--- src/rtl/keypad_pkg.sv ---
// keypad_pkg: key codes and the {row,col} keymap shared by the keypad scan encoder.
package keypad_pkg;
    localparam logic [4:0] KEY_NONE = 5'h10;
    localparam logic [4:0] KEY_ADD  = 5'hA;
    localparam logic [4:0] KEY_SUB  = 5'hB;
    localparam logic [4:0] KEY_MUL  = 5'hC;
    localparam logic [4:0] KEY_DIV  = 5'hD;
    localparam logic [4:0] KEY_BACK = 5'hE;
    localparam logic [4:0] KEY_CLR  = 5'hF;

    localparam logic [4:0] KEYMAP [16] = '{
        5'h1,    5'h2, 5'h3,     KEY_ADD,
        5'h4,    5'h5, 5'h6,     KEY_SUB,
        5'h7,    5'h8, 5'h9,     KEY_MUL,
        KEY_CLR, 5'h0, KEY_BACK, KEY_DIV
    };

    function automatic logic [4:0] key_code(input logic [1:0] r, input logic [1:0] c);
        return KEYMAP[{r, c}];
    endfunction
endpackage

--- src/rtl/keypad_debounce.sv ---
// keypad_debounce: frame-rate candidate/stable-count filter driving key_stats and key_strobe.
// KEYPAD_REPEAT_EN adds auto-repeat: a held code drops to KEY_NONE for one frame every REPEAT_FRAMES frames.
module keypad_debounce
    import keypad_pkg::*;
#(
    parameter int DEBOUNCE_CNT = 4
`ifdef KEYPAD_REPEAT_EN
    ,
    parameter int REPEAT_FRAMES = 100
`endif
) (
    input  logic       CLK,
    input  logic       RST,
    input  logic       frame_valid,
    input  logic [4:0] frame_code,
    output logic [4:0] key_stats,
    output logic       key_strobe
);
    localparam int CW = $clog2(DEBOUNCE_CNT + 1);

    logic [4:0]    cand_q;
    logic [4:0]    stats_q;
    logic [CW-1:0] cnt_q;
    logic [CW-1:0] cnt_d;
    logic          strobe_q;
    logic          upd;
    logic          gap;

    always_comb begin
        cnt_d = frame_code != cand_q ? CW'(1) : cnt_q == CW'(DEBOUNCE_CNT) ? cnt_q : cnt_q + 1'b1;
        upd   = cnt_d == CW'(DEBOUNCE_CNT) && frame_code != stats_q;
    end

`ifdef KEYPAD_REPEAT_EN
    localparam int RW = $clog2(REPEAT_FRAMES + 1);

    logic [RW-1:0] rep_q;

    always_comb gap = !upd && stats_q != KEY_NONE && rep_q == RW'(REPEAT_FRAMES - 1);

    // Counts frames a non-idle code has sat unchanged on the bus.
    always_ff @(posedge CLK) begin
        if (RST)
            rep_q <= '0;
        else if (frame_valid)
            rep_q <= (upd || gap || frame_code != stats_q || stats_q == KEY_NONE) ? '0 : rep_q + 1'b1;
    end
`else
    always_comb gap = 1'b0;
`endif

    always_ff @(posedge CLK) begin
        if (RST) begin
            cand_q   <= KEY_NONE;
            cnt_q    <= '0;
            stats_q  <= KEY_NONE;
            strobe_q <= 1'b0;
        end else begin
            strobe_q <= frame_valid && upd && frame_code != KEY_NONE;
            if (frame_valid) begin
                cand_q <= frame_code;
                cnt_q  <= cnt_d;
                if (upd)
                    stats_q <= frame_code;
                else if (gap)
                    stats_q <= KEY_NONE;
            end
        end
    end

    assign key_stats  = stats_q;
    assign key_strobe = strobe_q;
endmodule

--- src/rtl/keypad_scan_encoder.sv ---
// keypad_scan_encoder: 4x4 keypad column scanner, frame decoder and debounced key_stats encoder.
// Optional auto-repeat is enabled by defining KEYPAD_REPEAT_EN.
module keypad_scan_encoder
    import keypad_pkg::*;
#(
    parameter int SCAN_DIV = 50000,
    parameter int DEBOUNCE_CNT = 4
`ifdef KEYPAD_REPEAT_EN
    ,
    parameter int REPEAT_FRAMES = 100
`endif
) (
    input  logic       CLK,
    input  logic       RST,
    input  logic [3:0] row_in,
    output logic [3:0] col_out,
    output logic [4:0] key_stats,
    output logic       key_strobe
);
    localparam int SW = $clog2(SCAN_DIV);

    logic [3:0]    sync1_q;
    logic [3:0]    sync2_q;
    logic [SW-1:0] slot_q;
    logic [1:0]    col_q;
    logic [1:0]    hits_q;
    logic [1:0]    hits_d;
    logic [4:0]    code_q;
    logic [4:0]    code_d;
    logic [3:0]    pressed;
    logic [2:0]    col_hits;
    logic [2:0]    hit_sum;
    logic [1:0]    row_sel;
    logic          slot_end;
    logic          frame_end;
    logic [4:0]    frame_code;

    // hits saturates at 2: any multi-key or ghost pattern decodes to idle.
    always_comb begin
        pressed    = ~sync2_q;
        col_hits   = 3'(pressed[0]) + 3'(pressed[1]) + 3'(pressed[2]) + 3'(pressed[3]);
        hit_sum    = 3'(hits_q) + col_hits;
        row_sel    = pressed[0] ? 2'd0 : pressed[1] ? 2'd1 : pressed[2] ? 2'd2 : 2'd3;
        slot_end   = slot_q == SW'(SCAN_DIV - 1);
        frame_end  = slot_end && col_q == 2'd3;
        hits_d     = slot_end ? (hit_sum >= 3'd2 ? 2'd2 : hit_sum[1:0]) : hits_q;
        code_d     = slot_end && col_hits == 3'd1 ? key_code(row_sel, col_q) : code_q;
        frame_code = hits_d == 2'd1 ? code_d : KEY_NONE;
    end

    always_ff @(posedge CLK) begin
        if (RST) begin
            sync1_q <= '1;
            sync2_q <= '1;
            slot_q  <= '0;
            col_q   <= '0;
            hits_q  <= '0;
            code_q  <= KEY_NONE;
        end else begin
            sync1_q <= row_in;
            sync2_q <= sync1_q;
            slot_q  <= slot_end ? '0 : slot_q + 1'b1;
            col_q   <= slot_end ? col_q + 1'b1 : col_q;
            hits_q  <= frame_end ? '0 : hits_d;
            code_q  <= frame_end ? KEY_NONE : code_d;
        end
    end

    assign col_out = ~(4'b0001 << col_q);

    keypad_debounce #(
        .DEBOUNCE_CNT(DEBOUNCE_CNT)
`ifdef KEYPAD_REPEAT_EN
        ,
        .REPEAT_FRAMES(REPEAT_FRAMES)
`endif
    ) u_debounce (
        .CLK        (CLK),
        .RST        (RST),
        .frame_valid(frame_end),
        .frame_code (frame_code),
        .key_stats  (key_stats),
        .key_strobe (key_strobe)
    );
endmodule

--- config.mk ---
export PLATFORM = ihp-sg13g2
export DESIGN_NAME = keypad_scan_encoder
export DESIGN_NICKNAME = d
export VERILOG_FILES = /design/src/rtl/keypad_pkg.sv /design/src/rtl/keypad_debounce.sv /design/src/rtl/keypad_scan_encoder.sv
export SDC_FILE = /design/constraint.sdc
export NUM_CORES = 1
export LEC_CHECK = 0
export BUFFER_PORTS_ARGS = -buffer_cell sg13g2_buf_2
export CORE_MARGIN = 20
export CORE_UTILIZATION = 50
export DETAILED_ROUTE_END_ITERATION = 6
export PLACE_DENSITY_LB_ADDON = 0.1
export SYNTH_ARGS = -nofsm -noshare
export SYNTH_HDL_FRONTEND = slang
export SYNTH_SLANG_ARGS = --single-unit
--- constraint.sdc ---
create_clock -name CLK -period 3.1 [get_ports CLK]
set_input_delay 0.62 -clock CLK [delete_from_list [all_inputs] [get_ports CLK]]
set_output_delay 0.62 -clock CLK [all_outputs]
set_load 0.01 [all_outputs]
==> results of run 1 <==
[path summary, 6_finish.rpt]
path | endpoint | slack [ns] | cells after the start
worst max-delay path | u_debounce.key_stats[3] | 0.84 | 10
worst min-delay path | sync2_q[3] | 0.29 | 1
worst max register to register | u_debounce.key_stats[3] | 0.84 | 10
worst min register to register | sync2_q[3] | 0.29 | 1
[final cells by class]
| type | count | area [um^2] |
|---|---|---|
| fillers | 567 | 4170 |
| tie cells | 47 | 341 |
| flip-flops and latches | 47 | 2300 |
| multi-input cells | 275 | 2720 |
| inverters | 13 | 70.8 |
| clock inverters | 1 | 5.44 |
| clock buffers | 9 | 131 |
| repair buffers | 32 | 259 |
[logic make-up (layout without fill, tap and decap cells)]
group	Yosys count	in the layout	share of synthesized area (%)
muxes	5	5	1.74
other	1	47	0.139
buffers and inverters	29	55	3.72
and+or+nand+nor	193	193	33.6
DFF	47	47	44.1
AOI/OAI and AO/OA	57	57	11.2
xor gates and xnor gates	20	20	5.56
[placed cells by master, fill, tap and decap left out, types with 8 or more instances in the layout]
cell type	netlist	layout
a221oi_1	8	8
buf_1	12	17
nor2b_1	16	16
xor2_1	9	9
nor3_1	8	8
nand3_1	17	17
buf_4	0	9
a21oi_1	19	19
o21ai_1	21	21
and2_1	9	9
nand2b_1	13	13
inv_1	13	14
nand4_1	8	8
nor2_1	45	45
tiehi	1	47
xnor2_1	11	11
nand2_1	32	32
buf_2	4	15
or2_1	16	16
dfrbpq_1	47	47
[worst reg2reg max path, delay by kind of cell, from the launching register on]
family	cells	stage delay [ns]
simple gates	7	1.49
flops	1	0.21
mux	1	0.20
buf+inv	1	0.16
compound gates	1	0.10
[power groups by stage]
stage | clock network [mW] | logic, mW | registers [mW]
global route | 0.272 | 0.0495 | 0.814
detailed placement | 0 | 0.0426 | 0.825
finish | 0.241 | 0.0434 | 0.815
global placement | 0 | 0.0423 | 0.825
CTS | 0.249 | 0.0428 | 0.814
floorplan | 0 | 0.0336 | 0.824
[through the flow]
stage	std cells	util (%)	area [um^2]	total power [mW]
2_1_floorplan	398	-	5560	0.858
3_3_place_gp	414	56.9	5700	0.868
3_5_place_dp	414	56.9	5700	0.868
4_1_cts	424	58.3	5830	1.11
5_1_grt	424	58.3	5830	1.14
6_report	424	58.3	5830	1.10
[per-layer routing]
metal   global-route usage, %  wire (um)  vias to the layer above
Metal5                      0         65                        -
Metal4                      0        238                        8
Metal3                   11.4       4270                       63
Metal2                   14.3       4280                     1084
Metal1                      -          -                     1350
[registers in the layout, indices dropped and copies added, names as in the netlist]
name	flops
u_debounce.cand_q	5
code_q	5
col_q	2
u_debounce.key_strobe	1
u_debounce.cnt_q	3
slot_q	16
u_debounce.key_stats	5
sync2_q	4
hits_q	2
sync1_q	4
==> metrics.log, run 1 <==
[metrics] die height: 142 um
[metrics] proportion of power drawn by the clock network: 21.9%
[metrics] Fin Clk Skew: 0.0129 ns
[metrics] sequence of cells on the critical path: or4_1 -> or4_1 -> or3_2 -> buf_1 -> or4_1 -> and4_1 -> a21oi_1 -> nand3b_1 -> nor3_2 -> mux2_1
[metrics] DIE AREA: 20200 um^2
[metrics] routed vias/inst: 5.91
[metrics] arrival time worst endpoint: 2.38 ns
[metrics] I/O pin total: 16
[metrics] post-cts resize count: 0
[metrics] launch point of the critical path: slot_q[10]
[metrics] first-pass GRT wire length: 14700 um
[metrics] largest incremental delay on the critical path: 0.28 ns
[metrics] largest net degree at the start of global routing: 9
[metrics] classification of the worst-slack hold path: reg -> reg
[metrics] share of cells above drive strength 1: 7.08%
[metrics] Core ar.: 10000 um^2
[metrics] Worst EP required: 3.22 ns
[metrics] most frequent cell after synthesis: dfrbpq_1
[metrics] H-tree levels: 3
[metrics] sequential-to-total area share from yosys stat: 44.1%
[metrics] final-layout worst hold slack: 0.285 ns
[metrics] max-fanout violation count: 0
[metrics] highest-delay cell along the critical path: or4_1
[metrics] first-pass iteration count of the detailed router: 4
[metrics] worst setup slack after placement: 0.874 ns
[metrics] number of maximum-capacitance constraint violations: 0
[metrics] Mapped Area: 5230 um^2
[metrics] initial core utilization: 52.2%
[metrics] overflow left after global routing: 0
[metrics] RSZ-0062 raised after global routing: false
[metrics] largest area contributor in the netlist: dfrbpq_1
[metrics] kind of launch point of the worst setup path: flop
[metrics] clock sink count: 47
[metrics] sequential group share of total power: 74.2%
[metrics] leading post-synthesis cells by cell area: dfrbpq_1, nor2_1, nand2_1
[metrics] horizontal extent of the die: 142 um
[metrics] total via count after detailed routing: 2505
[metrics] post-layout net count: 431
[metrics] count of warnings emitted by yosys: 1
[metrics] clock transition at the registers of the reported paths: 0.05 ns
[metrics] maximum VDD drop: 1.59 mV
[metrics] path type of the worst setup path: reg -> reg
[metrics] prevailing post-synth register cell: dfrbpq_1
[metrics] Setup Total Neg Slack: 0 ns
[metrics] pwr dens: 188 nW/um^2
[metrics] violation count after the first detailed-route iteration: 98
[metrics] synthesized area per cell: 14.8 um^2
[metrics] power dissipated by switching net loads: 0.166 mW
[metrics] HPWL after DPL: 7000 um
[metrics] worst hold path startpoint: sync1_q[3]
[metrics] switching share of power: 15.1%
[metrics] GRT Overall Usage: 6.35%
[metrics] Max Clk Rate: 442 MHz
[metrics] number of hold-slack violations in the final timing report: 0
[metrics] Clk Latency, worst-skew pair: 0.24 ns
[metrics] result of the run: finished, final reports clean
[metrics] crit path capture type: flop
[metrics] vias in the first global route: 2571
[metrics] Period minus WS final: 2.26 ns
[metrics] average routed wire per standard cell: 20.9 um
[metrics] combined buffer and inverter count along the critical path: 1
[metrics] # diodes: 0
[metrics] leading cell types by count after synthesis: dfrbpq_1, nor2_1, nand2_1
[metrics] CTS root buf: buf_4
[metrics] total clock buffers created by CTS: 9
[metrics] crit path setup slack, layout: 0.839 ns
[metrics] Bufs on Longest Clock Path: 2
[metrics] TritonCTS clock tree: built
[metrics] final weighted congestion of routability-driven global placement: 0.487
[metrics] combinational fraction of design power: 3.9%
[metrics] relative max-transition margin: 87.2%
[metrics] DRC viols: 0
[metrics] area share of the largest cell type after synthesis: 44.1%
[metrics] top fanout value on the critical path: 8
[metrics] count of input and output buffers: 15
[metrics] most frequent cell on the critical path: or4_1
[metrics] antenna violations before repair: 0
[metrics] final worst path period share: 72.9%
[metrics] final wirelength: 8850 um
[metrics] placement row count: 26
[metrics] transition time at the pin with the least slew margin: 0.322 ns
[metrics] worst reg2reg startpoint: slot_q[10]
[metrics] Tap Cells: 0
[metrics] Static Leak: 278 nW
[metrics] layout overhead on the synthesized area: 11.6%
[metrics] design internal power: 0.932 mW
[metrics] CP delay by family, top: simple AND/OR/NAND/NOR gates
[metrics] number of distinct library cells after synthesis: 31
[metrics] cells after synthesis: 352
[metrics] Yosys reg bits: 47
[metrics] CTS hold repair buffers: 0
[metrics] final max-slew violation count: 0
[metrics] post-detailed-route count of antenna-violating nets: 0
[metrics] number of post-CTS setup repair buffers: 0
[metrics] final setup violation count: 0
Power figures use the tool's default switching activity.
==> run 2: changes to the inputs <==
==> constraint.sdc (replaced) <==
create_clock -name CLK -period 2.05 [get_ports CLK]
set_input_delay 0.41 -clock CLK [delete_from_list [all_inputs] [get_ports CLK]]
set_output_delay 0.41 -clock CLK [all_outputs]
set_load 0.01 [all_outputs]
==> run 2 against run 1 <==
  * Sequential share of layout area down 1.3 points
  * Via count up 3.8%
  * Clock power up 49%
  * Global-route usage up 0.14 points
  * Maximum frequency up 15%
  * First-iteration DRC count up 8.2%
  * Clock skew down 0.0047 ns
  * Cell area up 3.7%
  * Final cell count up 6.1%
  * Sequential power up 51%
  * Critical endpoint is now u_debounce.key_stats[2]
  * Largest cell class unchanged
==> metrics.log, run 2 (synthesis results as in run 1) <==
[metrics] Period minus WS final: 1.96 ns (-0.303 ns)
[metrics] utilization after layout: 60.5% (+2.2 points)
[metrics] # diodes: 0 (unchanged)
[metrics] horizontal extent of the die: 142 um (unchanged)
[metrics] crit path capture type: flop
[metrics] clock transition at the registers of the reported paths: 0.05 ns (about the same)
[metrics] first-pass GRT wire length: 14800 um (+0.58%)
[metrics] final worst path period share: 95.5% (+23 points)
[metrics] Bufs on Longest Clock Path: 2 (unchanged)
[metrics] DIE AREA: 20200 um^2 (unchanged)
[metrics] routed vias/inst: 5.78 (-2.2%)
[metrics] overflow left after global routing: 0 (unchanged)
[metrics] Setup Total Neg Slack: 0 ns (unchanged)
[metrics] first-pass iteration count of the detailed router: 4 (unchanged)
[metrics] TritonCTS clock tree: built
[metrics] initial core utilization: 52.2% (unchanged)
[metrics] Max Clk Rate: 511 MHz (+15%)
[metrics] violation count after the first detailed-route iteration: 106 (+8.2%)
[metrics] pwr dens: 275 nW/um^2 (+46%)
[metrics] final weighted congestion of routability-driven global placement: 0.476 (-2.3%)
[metrics] post-detailed-route count of antenna-violating nets: 0 (unchanged)
[metrics] path type of the worst setup path: reg -> reg
[metrics] max-fanout violation count: 0 (unchanged)
[metrics] Tap Cells: 0 (unchanged)
[metrics] I/O pin total: 16 (unchanged)
[metrics] antenna violations before repair: 0 (unchanged)
[metrics] kind of launch point of the worst setup path: flop
[metrics] H-tree levels: 3 (unchanged)
[metrics] Cell Count Post-Placement: 431 (+4.1%)
[metrics] max FFs per register: 16 (unchanged)
[metrics] Fin Clk Skew: 0.00821 ns (-0.00469 ns)
[metrics] number of filler instances in the final layout: 549 (-3.2%)
[metrics] area of the multi-input gates: 2740 um^2 (+0.60%)
[metrics] post-layout net count: 457 (+6.0%)
[metrics] Clk Latency, worst-skew pair: 0.23 ns (about the same)
[metrics] classification of the worst-slack hold path: reg -> reg
[metrics] placement row count: 26 (unchanged)
[metrics] Static Leak: 270 nW (-2.7%)
[metrics] layout overhead on the synthesized area: 15.7%
[metrics] transition time at the pin with the least slew margin: 0.264 ns (-0.0578 ns)
[metrics] arrival time worst endpoint: 2.08 ns (-0.30 ns)
[metrics] final setup violation count: 0 (unchanged)
[metrics] final max-slew violation count: 0 (unchanged)
[metrics] leading cell type in the layout, fill and taps excluded: tiehi
[metrics] cell count of the worst reg-to-reg path: 10 (unchanged)
[metrics] GRT Overall Usage: 6.49% (+0.14 points)
[metrics] total via count after detailed routing: 2600 (+3.8%)
[metrics] number of hold-slack violations in the final timing report: 0 (unchanged)
[metrics] Largest Register: slot_q
[metrics] DRC viols: 0 (unchanged)
[metrics] relative max-transition margin: 89.5% (+2.3 points)
[metrics] count of input and output buffers: 15 (unchanged)
[metrics] largest net degree at the start of global routing: 9 (unchanged)
[metrics] R2R Path End: u_debounce.key_stats[2]
[metrics] final-layout worst hold slack: 0.286 ns (+0.00126 ns)
[metrics] Storage cell area: 2310 um^2 (+0.24%)
[metrics] clock sink count: 47 (unchanged)
[metrics] HPWL after DPL: 7360 um (+5.1%)
[metrics] CTS root buf: buf_4
[metrics] final wirelength: 9340 um (+5.5%)
[metrics] result of the run: finished, final reports clean
[metrics] average routed wire per standard cell: 20.7 um (-0.61%)
[metrics] die height: 142 um (unchanged)
[metrics] top fanout value on the critical path: 4 (-4)
[metrics] total clock buffers created by CTS: 9 (unchanged)
[metrics] worst reg2reg startpoint: slot_q[11]
[metrics] share of cells above drive strength 1: 8.67% (+1.6 points)
[metrics] vias in the first global route: 2559 (-0.47%)
[metrics] Worst EP required: 2.17 ns (-1.05 ns)
[metrics] final non-filler cell total: 450 (+6.1%)
[metrics] maximum VDD drop: 3.32 mV (+110%)
[metrics] CTS hold repair buffers: 0 (unchanged)
[metrics] most used cells in the layout excluding fill and tap cells: tiehi, nor2_1, dfrbpq_1
[metrics] Core ar.: 10000 um^2 (unchanged)
[metrics] number of maximum-capacitance constraint violations: 0 (unchanged)
[metrics] critical path capture point: u_debounce.key_stats[2]
[metrics] launch point of the critical path: slot_q[11]
[metrics] minimum setup slack among reg-to-reg paths: 0.09 ns (-0.75 ns)
[run 2: per-stage QoR]
| step | power (mW) | area [um^2] | setup WS [ns] |
|---|---|---|---|
| after global placement | 1.31 | 5820 | 0.00875 |
| after detailed placement | 1.31 | 5820 | 0.0350 |
| after CTS | 1.67 | 5960 | 0.0206 |
| after floorplan | 1.30 | 5560 | 0.132 |
| after global routing | 1.71 | 6050 | -0.00251 |
| final | 1.66 | 6050 | 0.0920 |
[run 2: report_power, final]
group / total [mW] / internal, mW / switching, mW
sequential: 1.23 / 1.23 / 0.00792
clock: 0.359 / 0.163 / 0.196
combinational: 0.0673 / 0.0227 / 0.0445
total: 1.66 / 1.41 / 0.248
[run 2: layout make-up]
cell class	count	area share, %
Multi-Input combinational cell	275	45.3
Clock inverter	1	0.0900
Tie cell	47	5.64
Clock buffer	9	2.16
Inverter	13	1.17
Timing Repair Buffer	58	7.50
Sequential cell	47	38.2
[run 2: timing repair]
| item | in CTS | in global routing |
|---|---|---|
| resized for setup | 0 | 8 |
| setup endpoints to repair | 0 | 9 |
| setup buffers | 0 | 9 |
[run 2: worst max-delay path: stages (launching register included)]
cell and delay (ns):
dfrbpq_2 0.19, or4_1 0.19, or4_1 0.21, buf_2 0.12
or3_2 0.20, or4_1 0.20, nand3b_1 0.07, a22oi_1 0.08
nand3b_1 0.17, nor3_2 0.20, mux2_1 0.20
[run 2: worst min path at each step]
stage | cells after the start | slack, ns | to | start
floorplan | 1 | 0.27 | sync2_q[0] | sync1_q[0]
global placement | 1 | 0.27 | sync2_q[2] | sync1_q[2]
detailed placement | 1 | 0.27 | sync2_q[0] | sync1_q[0]
CTS | 1 | 0.29 | sync2_q[0] | sync1_q[0]
global route | 1 | 0.30 | sync2_q[3] | sync1_q[3]
finish | 1 | 0.29 | sync2_q[0] | sync1_q[0]
[run 2: layer usage]
| metal | up-vias | GRT usage, % | routed length, um |
|---|---|---|---|
| Metal5 | - | 0 | 0 |
| Metal4 | 0 | 0 | 270 |
| Metal3 | 60 | 11.2 | 4450 |
| Metal2 | 1142 | 15.2 | 4610 |
| Metal1 | 1398 | - | - |
==> run 3: changes to the inputs <==
--- a/config.mk
+++ b/config.mk
@@ -5,6 +5,7 @@
 export SDC_FILE = /design/constraint.sdc
 export NUM_CORES = 1
 export LEC_CHECK = 0
+export ABC_AREA = 1
 export BUFFER_PORTS_ARGS = -buffer_cell sg13g2_buf_2
 export CORE_MARGIN = 20
 export CORE_UTILIZATION = 50
==> run 3 against run 2 <==
  * Final cell count decreased by 5.3%
  * Cell area decreased by 8.0%
  * Synthesized cell count decreased by 8.0%
  * Worst hold slack got worse by 0.019 ns
  * Clock skew decreased by 0.0028 ns
  * Via count decreased by 14%
  * Sequential power about the same
  * Non-clock buffer count decreased by 8
  * First-iteration DRC count decreased by 40%
  * Register-to-register slack got worse by 0.08 ns
  * Critical path depth increased by 10
  * Utilization increased by 4.1 points
==> metrics.log, run 3 <==
[metrics] result of the run: finished, final reports clean
[metrics] Yosys reg bits: 47 (unchanged)
[metrics] I/O pin total: 16 (unchanged)
[metrics] relative max-transition margin: 92.3% (+2.9 points)
[metrics] pwr dens: 295 nW/um^2 (+7.2%)
[metrics] Bufs on Longest Clock Path: 2 (unchanged)
[metrics] final wirelength: 7620 um (-18%)
[metrics] max-fanout violation count: 0 (unchanged)
[metrics] final weighted congestion of routability-driven global placement: 0.479 (+0.52%)
[metrics] final max-slew violation count: 0 (unchanged)
[metrics] routed vias/inst: 5.26 (-8.9%)
[metrics] cell area after placement: 5110 um^2 (-12%)
[metrics] placement row count: 24 (-7.7%)
[metrics] leading cell type in the layout, fill and taps excluded: nand2_1
[metrics] Static Leak: 213 nW (-21%)
[metrics] violation count after the first detailed-route iteration: 64 (-40%)
[metrics] number of filler instances in the final layout: 465 (-15%)
[metrics] arrival time worst endpoint: 2.14 ns (+0.06 ns)
[metrics] first-pass iteration count of the detailed router: 4 (unchanged)
[metrics] Core ar.: 8620 um^2 (-14%)
[metrics] final setup violation count: 0 (unchanged)
[metrics] worst setup slack after placement: -0.0616 ns (-0.0966 ns)
[metrics] horizontal extent of the die: 136 um (-4.7%)
[metrics] clock sink count: 47 (unchanged)
[metrics] most used cells in the layout excluding fill and tap cells: nand2_1, tiehi, dfrbpq_1
[metrics] Tap Cells: 0 (unchanged)
[metrics] die height: 136 um (-4.7%)
[metrics] total via count after detailed routing: 2242 (-14%)
[metrics] Mapped Area: 4560 um^2 (-13%)
[metrics] sum of Metal4 wire segment lengths after detailed routing: 231 um (-14%)
[metrics] top fanout value on the critical path: 5 (+1)
[metrics] CTS root buf: buf_4
[metrics] initial core utilization: 52.9% (+0.68 points)
[metrics] kind of launch point of the worst setup path: flop
[metrics] utilization after layout: 64.5% (+4.1 points)
[metrics] Max Clk Rate: 491 MHz (-3.8%)
[metrics] cells after synthesis: 324 (-8.0%)
[metrics] Metal3 wirelength from detailed routing: 3520 um (-21%)
[metrics] classification of the worst-slack hold path: reg -> reg
[metrics] Cell Count Post-Placement: 397 (-7.9%)
[metrics] Period minus WS final: 2.04 ns (+0.0781 ns)
[metrics] vias in the first global route: 2135 (-17%)
[metrics] Clk Latency, worst-skew pair: 0.23 ns (about the same)
[metrics] TritonCTS clock tree: built
[metrics] largest area contributor in the netlist: dfrbpq_1
[metrics] number of distinct library cells after synthesis: 23 (-26%)
[metrics] leading cell types by count after synthesis: nand2_1, nor2_1, dfrbpq_1
[metrics] crit path capture type: flop
[metrics] layout overhead on the synthesized area: 21.9%
[metrics] DIE AREA: 18400 um^2 (-9.2%)
[metrics] H-tree levels: 3 (unchanged)
[metrics] maximum VDD drop: 4.76 mV (+44%)
[metrics] total clock buffers created by CTS: 9 (unchanged)
[metrics] post-layout net count: 433 (-5.3%)
[metrics] final non-filler cell total: 426 (-5.3%)
[metrics] wire length on Metal2: 3870 um (-16%)
[metrics] number of maximum-capacitance constraint violations: 0 (unchanged)
[metrics] # diodes: 0 (unchanged)
[metrics] sequential-to-total area share from yosys stat: 50.5% (+6.4 points)
[metrics] transition time at the pin with the least slew margin: 0.192 ns (-0.0717 ns)
[metrics] prevailing post-synth register cell: dfrbpq_1
[metrics] antenna violations before repair: 0 (unchanged)
[metrics] synthesized area per cell: 14.1 um^2 (-5.1%)
[metrics] leading post-synthesis cells by cell area: dfrbpq_1, nand2_1, nor2_1
[metrics] max FFs per register: 16 (unchanged)
[metrics] count of input and output buffers: 15 (unchanged)
[metrics] final worst path period share: 99.3% (+3.8 points)
[metrics] average routed wire per standard cell: 17.9 um (-14%)
[metrics] most frequent cell after synthesis: nand2_1
[metrics] area share of the largest cell type after synthesis: 50.5% (+6.4 points)
[metrics] first-pass GRT wire length: 11700 um (-21%)
[metrics] Largest Register: slot_q
[metrics] clock transition at the registers of the reported paths: 0.05 ns (about the same)
[metrics] HPWL after DPL: 5520 um (-25%)
[metrics] RSZ-0062 raised after global routing: true
[metrics] Fin Clk Skew: 0.00543 ns (-0.00278 ns)
[metrics] DRC viols: 0 (unchanged)
[metrics] largest net degree at the start of global routing: 9 (unchanged)
[metrics] post-detailed-route count of antenna-violating nets: 0 (unchanged)
[metrics] GRT Overall Usage: 5.75% (-0.74 points)
[metrics] Worst EP required: 2.15 ns (-0.02 ns)
[metrics] share of cells above drive strength 1: 20.4% (+12 points)
[metrics] number of hold-slack violations in the final timing report: 0 (unchanged)
[metrics] area of all placed cells without fillers: 5560 um^2 (-8.0%)
[metrics] path type of the worst setup path: reg -> reg
[metrics] overflow left after global routing: 0 (unchanged)
[metrics] count of warnings emitted by yosys: 1 (unchanged)
[metrics] crit path setup slack, layout: 0.0139 ns (-0.0781 ns)
[run 3: cell types whose count changed in the layout (fill, tap and decap cells not counted), moves of 12 or more]
| cell | change |
|---|---|
| nor2_2 | +20 |
| or2_1 | -15 |
| nor3_1 | +14 |
| inv_1 | +27 |
| buf_1 | -16 |
| nor2b_1 | -12 |
| nand2_2 | +14 |
| nand2_1 | +18 |
[run 3: what timing repair did]
item,4_1_cts,5_1_grt
setup endpoints to repair,5,10
setup buffers,1,20
resized for setup,2,45
hold buffers,0,0
pin swaps,2,21
[run 3: path summary, 6_finish.rpt]
kind	start	to	slack, ns	cells past startpoint
worst max-delay path	sync2_q[1]	u_debounce.key_stats[3]	0.01	20
worst min-delay path	sync1_q[2]	sync2_q[2]	0.27	1
worst max register to register	sync2_q[1]	u_debounce.key_stats[3]	0.01	20
worst min register to register	sync1_q[2]	sync2_q[2]	0.27	1
[run 3: final cells by class]
type / count / area (um^2) / share of cell area (%)
multi-input cells: 227 / 2070 / 37.2
clock buffers: 9 / 131 / 2.35
tie cells: 47 / 341 / 6.13
flip-flops and latches: 47 / 2310 / 41.6
repair buffers: 50 / 445 / 7.99
clock inverters: 1 / 5.44 / 0.0978
inverters: 45 / 258 / 4.63
[run 3: metal layers]
| layer | part of all wire [%] | GRT usage, % | vias to the layer above |
|---|---|---|---|
| Metal1 | - | - | 1218 |
| Metal3 | 46 | 10.0 | 52 |
| Metal4 | 3.0 | 0 | 2 |
| Metal2 | 51 | 13.4 | 970 |
| Metal5 | 0.079 | 0 | - |
[run 3: power breakdown]
| part | internal [mW] | switching [mW] |
|---|---|---|
| clock network | 0.163 | 0.195 |
| registers | 1.23 | 0.00386 |
| logic | 0.0146 | 0.0358 |
[run 3: metrics by stage]
stage | hold WS [ns] | total power [mW] | TNS (ns)
detailed placement | 0.257 | 1.29 | -0.144
CTS | 0.270 | 1.65 | 0
global placement | 0.258 | 1.29 | 0
finish | 0.267 | 1.64 | 0
floorplan | 0.253 | 1.28 | 0
global route | 0.285 | 1.70 | -0.606
[run 3: logic make-up (layout without fill, tap and decap cells)]
kind of cell           after synthesis  count (layout)  share of synthesized area [%]
AND/OR/NAND/NOR                    193             193                           35.1
buffers and inverters               49             105                           6.44
flip-flops                          47              47                           50.5
XOR/XNOR                             9               9                           2.86
AO/OA/AOI/OAI                       25              25                           5.01
other                                1              47                          0.159
[run 3: critical path: stages (launching register included)]
cell and delay, ns:
dfrbpq_2 0.21, inv_1 0.06, nand2_1 0.06, nand3_1 0.12, buf_1 0.10, a21oi_1 0.12
nor2_2 0.07, nand2_2 0.08, nor2_2 0.05, nor2_1 0.07, nand3_1 0.13, buf_1 0.11
xnor2_1 0.13, inv_1 0.06, nand2_2 0.06, nor3_2 0.08, nand3_1 0.11, buf_4 0.11
nand2_1 0.04, nand2_1 0.07, nor2b_1 0.07
